### src/rtl/rope_motion_ctrl.sv
// Per-rope horizontal motion: latches a speed per rope, integrates it once per frame and bounces at the field edges.
// Latency: ROPES cycles per sweep, one rope per cycle; there is no backpressure, and frame pulses that arrive mid-sweep set the sticky overrun flag.
module rope_motion_ctrl #(
  parameter int ROPES   = 6,
  parameter int SPEED_W = 7,
  parameter int X_W     = 11,
  parameter int FRAC_W  = 4,
  parameter int X_MIN   = 0,
  parameter int X_MAX   = 600,
  parameter int BOUNCES = 3
) (
  input  logic                     clk,
  input  logic                     reset,
  input  logic                     startOfFrame,
  input  logic [ROPES*SPEED_W-1:0] X_SPEED,
  output logic [ROPES*X_W-1:0]     ropeX,
  output logic [ROPES-1:0]         ropeDirLeft,
  output logic [ROPES-1:0]         speedReq,
  output logic                     busy,
  output logic                     overrun
);

  localparam int P_W   = X_W + FRAC_W;
  localparam int S_W   = P_W + 1;
  localparam int IDX_W = (ROPES > 1) ? $clog2(ROPES) : 1;

  localparam logic signed [S_W-1:0] POS_MAX   = S_W'(X_MAX * (1 << FRAC_W));
  localparam logic signed [S_W-1:0] POS_MIN   = S_W'(X_MIN * (1 << FRAC_W));
  localparam logic [P_W-1:0]        POS_MAX_U = P_W'(X_MAX * (1 << FRAC_W));
  localparam logic [P_W-1:0]        POS_MIN_U = P_W'(X_MIN * (1 << FRAC_W));
  localparam logic [IDX_W-1:0]      LAST_IDX  = IDX_W'(ROPES - 1);
  localparam logic [3:0]            LAST_BNC  = 4'(BOUNCES - 1);

  typedef enum logic {IDLE, SWEEP} state_t;

  state_t             state, state_nxt;
  logic [IDX_W-1:0]   idx;

  logic [P_W-1:0]     pos  [ROPES];
  logic [SPEED_W-1:0] spd  [ROPES];
  logic [3:0]         bcnt [ROPES];

  logic [P_W-1:0]     cur_pos, nxt_pos;
  logic [SPEED_W-1:0] cur_spd, nxt_spd, cur_xs;
  logic [3:0]         cur_cnt, nxt_cnt;
  logic               cur_dir, nxt_dir, cur_req, nxt_req, bounce;
  logic signed [S_W-1:0] pos_ext, spd_ext, sum;

  assign busy = (state == SWEEP);

  always_ff @(posedge clk or posedge reset) begin
    if (reset) begin
      state   <= IDLE;
      idx     <= '0;
      overrun <= 1'b0;
    end else begin
      state <= state_nxt;
      if (state == SWEEP && idx != LAST_IDX)
        idx <= idx + 1'b1;
      else
        idx <= '0;
      if (state == SWEEP && startOfFrame)
        overrun <= 1'b1;
    end
  end

  always_comb begin
    state_nxt = state;
    case (state)
      IDLE:    if (startOfFrame) state_nxt = SWEEP;
      SWEEP:   if (idx == LAST_IDX) state_nxt = IDLE;
      default: state_nxt = IDLE;
    endcase
  end

  // Select the rope being visited this cycle.
  always_comb begin
    cur_pos = '0;
    cur_spd = '0;
    cur_cnt = '0;
    cur_dir = 1'b0;
    cur_req = 1'b0;
    cur_xs  = '0;
    for (int i = 0; i < ROPES; i++) begin
      if (IDX_W'(i) == idx) begin
        cur_pos = pos[i];
        cur_spd = spd[i];
        cur_cnt = bcnt[i];
        cur_dir = ropeDirLeft[i];
        cur_req = speedReq[i];
        cur_xs  = X_SPEED[i*SPEED_W +: SPEED_W];
      end
    end
  end

  // One extra sign bit so overshooting either edge cannot wrap.
  always_comb begin
    pos_ext = {1'b0, cur_pos};
    spd_ext = S_W'(cur_spd);
    sum     = cur_dir ? (pos_ext - spd_ext) : (pos_ext + spd_ext);
    nxt_pos = cur_pos;
    nxt_spd = cur_spd;
    nxt_cnt = cur_cnt;
    nxt_dir = cur_dir;
    nxt_req = cur_req;
    bounce  = 1'b0;
    if (cur_req) begin
      if (cur_xs != '0) begin
        nxt_spd = cur_xs;
        nxt_req = 1'b0;
        nxt_cnt = '0;
      end
    end else if (!cur_dir) begin
      if (sum >= POS_MAX) begin
        nxt_pos = POS_MAX_U;
        nxt_dir = 1'b1;
        bounce  = 1'b1;
      end else begin
        nxt_pos = sum[P_W-1:0];
      end
    end else begin
      if (sum <= POS_MIN) begin
        nxt_pos = POS_MIN_U;
        nxt_dir = 1'b0;
        bounce  = 1'b1;
      end else begin
        nxt_pos = sum[P_W-1:0];
      end
    end
    if (bounce) begin
      if (cur_cnt == LAST_BNC) begin
        nxt_req = 1'b1;
        nxt_spd = '0;
        nxt_cnt = '0;
      end else begin
        nxt_cnt = cur_cnt + 1'b1;
      end
    end
  end

  always_ff @(posedge clk or posedge reset) begin
    if (reset) begin
      for (int i = 0; i < ROPES; i++) begin
        pos[i]  <= POS_MIN_U;
        spd[i]  <= '0;
        bcnt[i] <= '0;
      end
      ropeDirLeft <= '0;
      speedReq    <= '1;
    end else if (state == SWEEP) begin
      for (int i = 0; i < ROPES; i++) begin
        if (IDX_W'(i) == idx) begin
          pos[i]         <= nxt_pos;
          spd[i]         <= nxt_spd;
          bcnt[i]        <= nxt_cnt;
          ropeDirLeft[i] <= nxt_dir;
          speedReq[i]    <= nxt_req;
        end
      end
    end
  end

  for (genvar g = 0; g < ROPES; g++) begin : g_x
    assign ropeX[g*X_W +: X_W] = pos[g][P_W-1:FRAC_W];
  end

endmodule
### config.mk
export PLATFORM = ihp-sg13g2
export DESIGN_NAME = rope_motion_ctrl
export DESIGN_NICKNAME = d
export VERILOG_FILES = /design/src/rtl/rope_motion_ctrl.sv
export SDC_FILE = /design/constraint.sdc
export NUM_CORES = 1
export LEC_CHECK = 0
export BUFFER_PORTS_ARGS = -buffer_cell sg13g2_buf_2
export CORE_MARGIN = 25
export CORE_UTILIZATION = 50
export DETAILED_ROUTE_END_ITERATION = 8
export PLACE_DENSITY = 0.71
export SYNTH_ARGS = -nofsm -noshare
export SYNTH_HDL_FRONTEND = slang
export SYNTH_SLANG_ARGS = --single-unit
### constraint.sdc
create_clock -name clk -period 7.8 [get_ports clk]
set_clock_uncertainty 0.05 [all_clocks]
set_input_delay 1.17 -clock clk [delete_from_list [all_inputs] [get_ports clk]]
set_output_delay 1.17 -clock clk [all_outputs]
set_load 0.1 [all_outputs]
After elaboration in Yosys (flattened, before gate mapping)
Cells that the tools add are included.
{ "classes": {"add_sub_neg": 4, "order_cmp": 2, "n_eq_ne": 8, "mux": 64, "bitwise_logic": 1, "n_reduce_logical": 10} }
{ "op_table": {"columns": ["cell", "n"], "rows": [
  ["$mux W15", 10],
  ["$mux W7", 16],
  ["$mux W4", 10],
  ["$mux W1", 25],
  ["$add A15 B7 Y16", 1],
  ["$ge A16 B15 Y1 const B", 1],
  ["$le A16 B1 Y1 const B", 1],
  ["$mux W16", 1],
  ["$sub A15 B7 Y16", 1],
  ["$reduce_and A2 Y1", 6],
  ["$reduce_bool A7 Y1", 1],
  ["$eq A2 B3 Y1 const A", 2],
  ["$eq A3 B3 Y1 const A", 2],
  ["$add A4 B1 Y4 const B", 1],
  ["$eq A4 B2 Y1 const B", 1],
  ["$add A3 B1 Y3 const B", 1],
  ["$eq A1 B3 Y1 const A", 1],
  ["$eq A3 B3 Y1 const B", 1],
  ["$logic_not A3 Y1", 1],
  ["$mux W3", 1],
  ["$ne A3 B3 Y1 const B", 1],
  ["$logic_and A1 B1 Y1", 2],
  ["$pmux W1 S2", 1],
  ["$not A1 Y1", 1]
]} }
{ "totals": {"register_bits": 173, "in_bits": 45, "out_inout_bits": 80} }

Logic depth before layout (Yosys ltp)
{ "logic_depth": {"word_depth": 14, "depth_mapped": 26} }

Worst setup path before layout
No wires, ideal clock.
{ "synth_timing": {"path_type": "reg-to-reg", "from": "register ropeDirLeft[1]", "to": "register pos, in the netlist ropeX[18]", "setup_ps": 128, "t_arrival_ps": 3005, "required_time_ps": 7622, "setup_slack_ps": 4617, "path_stages_with_launch": 21, "n_path_buf": 5, "path_cell_list": "dfrbpq_1 mux2_1 a22oi_1 and2_1 buf_1 nand2_1 a221oi_1 buf_4 or4_1 nand3_1 buf_2 a221oi_1 mux2_2 a221oi_1 nand4_1 and3_1 buf_8 nor4_2 a221oi_1 buf_4 o21ai_1"} }
{ "synth_via": {"elab_chain_len": 10, "elab_cells_between_ends": 12, "cone_classes": "order compare: 2; mux: 10"} }
{ "synth_rtl": {"columns": ["item", "line", "text"], "rows": [
  ["start, declared", "17", "output logic [ROPES-1:0] ropeDirLeft,"],
  ["start signal, assigned by index", "156", "ropeDirLeft[i] <= nxt_dir;"],
  ["$mux W1 (*) (5 in a row)", "85", "if (IDX_W'(i) == idx) begin"],
  ["$mux W16", "100", "sum = cur_dir ? (pos_ext - spd_ext) : (pos_ext + spd_ext);"],
  ["$ge A16 B15 Y1 / $le A16 B1 Y1 (equally long branches)", "114, 122", null],
  ["$mux W15 (on tied branches)", "114, 122", null],
  ["$mux W15 (*)", "113", "end else if (!cur_dir) begin"],
  ["$mux W15 (*)", "107", "if (cur_req) begin"],
  ["end signal, assigned by index", "153", "pos[i] <= nxt_pos;"],
  ["end, declared", "39", "logic [P_W-1:0] pos [ROPES];"]
]} }
Every way passes the cells marked *; elsewhere a longest branch is shown, timed or not.
A chain may end at the register's enable or synchronous reset.

Worst setup path in the final report
{ "layout_timing": {"from": "register idx[0]", "to": "register pos[76] in the netlist's numbering"} }
{ "layout_via": {"elab_chain_len": 13, "elab_cells_between_ends": 40, "cone_classes": "add/sub: 2; order compare: 2; eq/ne: 5; mux: 29; reduce/logical: 2"} }
{ "layout_rtl": {"columns": ["item", "line", "text"], "rows": [
  ["start, declared", "37", "logic [IDX_W-1:0] idx;"],
  ["start signal, assigned", "59", "idx <= idx + 1'b1;"],
  ["$logic_not A3 Y1", "85, 152", null],
  ["$mux W15 / $mux W7 (equally long branches) (6 in a row)", "85", null],
  ["$add A15 B7 Y16 / $sub A15 B7 Y16 (equally long branches)", "100", null],
  ["$mux W16", "100", null],
  ["$ge A16 B15 Y1 / $le A16 B1 Y1 (equally long branches)", "114, 122", null],
  ["$mux W15 (on tied branches)", "114, 122", null],
  ["$mux W15", "113", null],
  ["$mux W15", "107", null]
]} }
Parallel ways exist; a longest one is shown, timed or not.

==> impl_metrics.env <==
export IMPL_drtIter0Drc=765
export IMPL_fin_nets=1477
export IMPL_die_width_um=252.3
export IMPL_die_h_um=252.3
export IMPL_clk_path_buf_depth=3
export IMPL_status="complete, but fails checks"
export IMPL_root_buffer="buf_8"
export IMPL_hold_viol=0
export IMPL_grt_overflow=0
export IMPL_maxCapViolations=0
export IMPL_drv_fanout=1
export IMPL_min_from="overrun"
export IMPL_cts_hold_buf=0
export IMPL_final_cell_count_no_fill=1443
export IMPL_avgSynthCellArea_um2=15.33
export IMPL_cts_resized_gates=0
export IMPL_wl_um=46730
export IMPL_period_minus_slack_ns=4.935
export IMPL_taps=0
export IMPL_slew_limit_headroom=0.7411
export IMPL_ys_seq_elements=173
export IMPL_antenna_found_initial=0
export IMPL_cp_startpoint="idx[0]"
export IMPL_violations="max-fanout violations"
export IMPL_cts_setup_buffers=0
export IMPL_area_delta_synth_final_pct=8.336
export IMPL_rsz0062_at_grt="false"
export IMPL_setup_tns_ns=0
export IMPL_ys_flop_type="dfrbpq_1"
export IMPL_fmax_mhz=202.6
export IMPL_vias=10030
export IMPL_synth_distinct_cells=40
export IMPL_clk_pin_slew_ns=0.03
export IMPL_vias_per_cell=6.950
export IMPL_clkLatencyLatePin_ns=0.39
export IMPL_htree_levels=5
export IMPL_core_area_um2=40390
export IMPL_gp_congestion=0.5359
export IMPL_syn_nets=1380
export IMPL_fin_crit_sh=0.6328
export IMPL_route_detailed_drc=0
export IMPL_grt_use_total=0.09382
export IMPL_rows=53
export IMPL_arrival_ns=5.12
export IMPL_io_pins=125
export IMPL_crit_type="reg2reg"
export IMPL_setup_worst_path_end_class="flip-flop"
export IMPL_worstPathRequired_ns=7.98
export IMPL_routedWlPerCell_um=32.38
export IMPL_hold_ws_ns=0.2322
export IMPL_grt_pass1_vias=9786
export IMPL_synth_seq_area_share=0.4143
export IMPL_setup_viol=0
export IMPL_cts_buffers_inserted=49
export IMPL_portBuffers=124
export IMPL_syn_instance_count=1335
export IMPL_clock_sinks=173
export IMPL_layout_commonest_cell="dfrbpq_1"
export IMPL_drive_above_1_share=0.1386
export IMPL_antenna_cells=0
export IMPL_netlist_area_um2=20460
export IMPL_grt_pass1_wl_um=70570
export IMPL_place_inst=1381
export IMPL_worst_slew_pin_slew_ns=0.6491
export IMPL_cp_start_kind="flip-flop"
export IMPL_synth_warnings=1
export IMPL_cp_max_fo=8
export IMPL_multi_input_area_um2=9495
export IMPL_start_util=0.5066
export IMPL_dpl_hpwl_um=36100
export IMPL_cts_tree="built"
export IMPL_ant_nets=0
export IMPL_grt_start_max_net_pins=17
export IMPL_firstDrtPassIters=4
export IMPL_layout_common_cells="dfrbpq_1 (173), a22oi_1 (140), nor2_1 (132)"
export IMPL_register_area_um2=8475
export IMPL_finalMaxSlewViolations=0
export IMPL_dieArea_um2=63650
export IMPL_holdCritPathClass="reg2reg"
export IMPL_fill_cells=2235
export IMPL_r2r_start="idx[0]"
-- metrics by stage --
stage | worst slack (ns) | util | cell area [µm²]
final | 2.865 | 0.5488 | 22160
after global routing | 2.442 | 0.5488 | 22160
after CTS | 2.957 | 0.5488 | 22160
after detailed placement | 2.960 | 0.5098 | 20590
after global placement | 3.181 | 0.5098 | 20590
after floorplan | 3.432 | - | 20460
-- cell type report --
class | instances | share of cell area
Multi-Input combinational cell | 850 | 0.4284
Sequential cell | 173 | 0.3824
Timing Repair Buffer | 245 | 0.09037
Clock buffer | 49 | 0.06786
Inverter | 113 | 0.02783
Clock inverter | 13 | 0.003193
-- synthesized netlist by cell type (11+ instances only) --
cell type	n	area [µm²]
inv_1	112	609.6
a22oi_1	140	1519
nand3_1	27	244.9
nor2b_1	19	172.4
nand4_1	16	174.2
nor2_1	132	958.0
o21ai_1	74	671.3
buf_2	11	99.79
mux2_1	126	2286
buf_1	154	1118
a221oi_1	21	304.8
buf_8	11	259.5
buf_4	21	304.8
and2_1	41	372.0
a21o_1	11	139.7
a21oi_1	37	335.7
xnor2_1	15	217.7
dfrbpq_1	173	8475
nand2_1	93	675.0
nor3_1	12	108.9
nand2b_1	14	127.0
-- state kept, by name, indices dropped and copies added, names as in the netlist --
signal and cells:
ropeX 66, overrun 1, pos 24, ropeDirLeft 6
speedReq 6, idx 3, bcnt 24, spd 42
busy 1
-- kinds of logic after synthesis --
logic type	Yosys count	synth area share
and+or+nand+nor	406	0.1707
buffers and inverters	312	0.1217
AOI/OAI and AO/OA	287	0.1481
DFF	173	0.4143
muxes	139	0.1324
xor gates and xnor gates	18	0.01277
-- final timing paths --
kind                              to  cells past startpoint  slack, ns
max reg2reg                  pos[76]                     21       2.86
min reg2reg                  overrun                      1       0.23
min in group asynchronous   bcnt[13]                      2       1.14
min                          overrun                      1       0.23
max                          pos[76]                     21       2.86
max in group asynchronous  ropeX[13]                      8       4.92
-- routing by layer --
metal   GRT usage  wire, µm  vias to the layer above  part of all wire
Metal5          0        60                        -            0.0013
Metal4   0.002265      2877                        9             0.062
Metal3     0.1426     19910                      407              0.43
Metal2     0.2407     23880                     4748              0.51
Metal1          -         -                     4865                 -
-- worst max-delay path, cell delays in order, from the launching register on --
cell and delay, ns:
dfrbpq_1 0.22, buf_1 0.16, buf_1 0.22, buf_1 0.24
mux2_1 0.21, a22oi_1 0.17, nand4_1 0.36, nor3_2 0.37
nor2_2 0.13, xnor2_1 0.10, nand3_1 0.24, a21oi_2 0.14
buf_1 0.18, buf_1 0.21, and2_1 0.16, a221oi_1 0.08
or4_1 0.27, nor4_2 0.33, nor4_2 0.17, buf_1 0.16
a221oi_1 0.48, o21ai_1 0.13
Power is not shown: default switching activity piles up to over one toggle a cycle in this logic, so the estimate is an artifact.
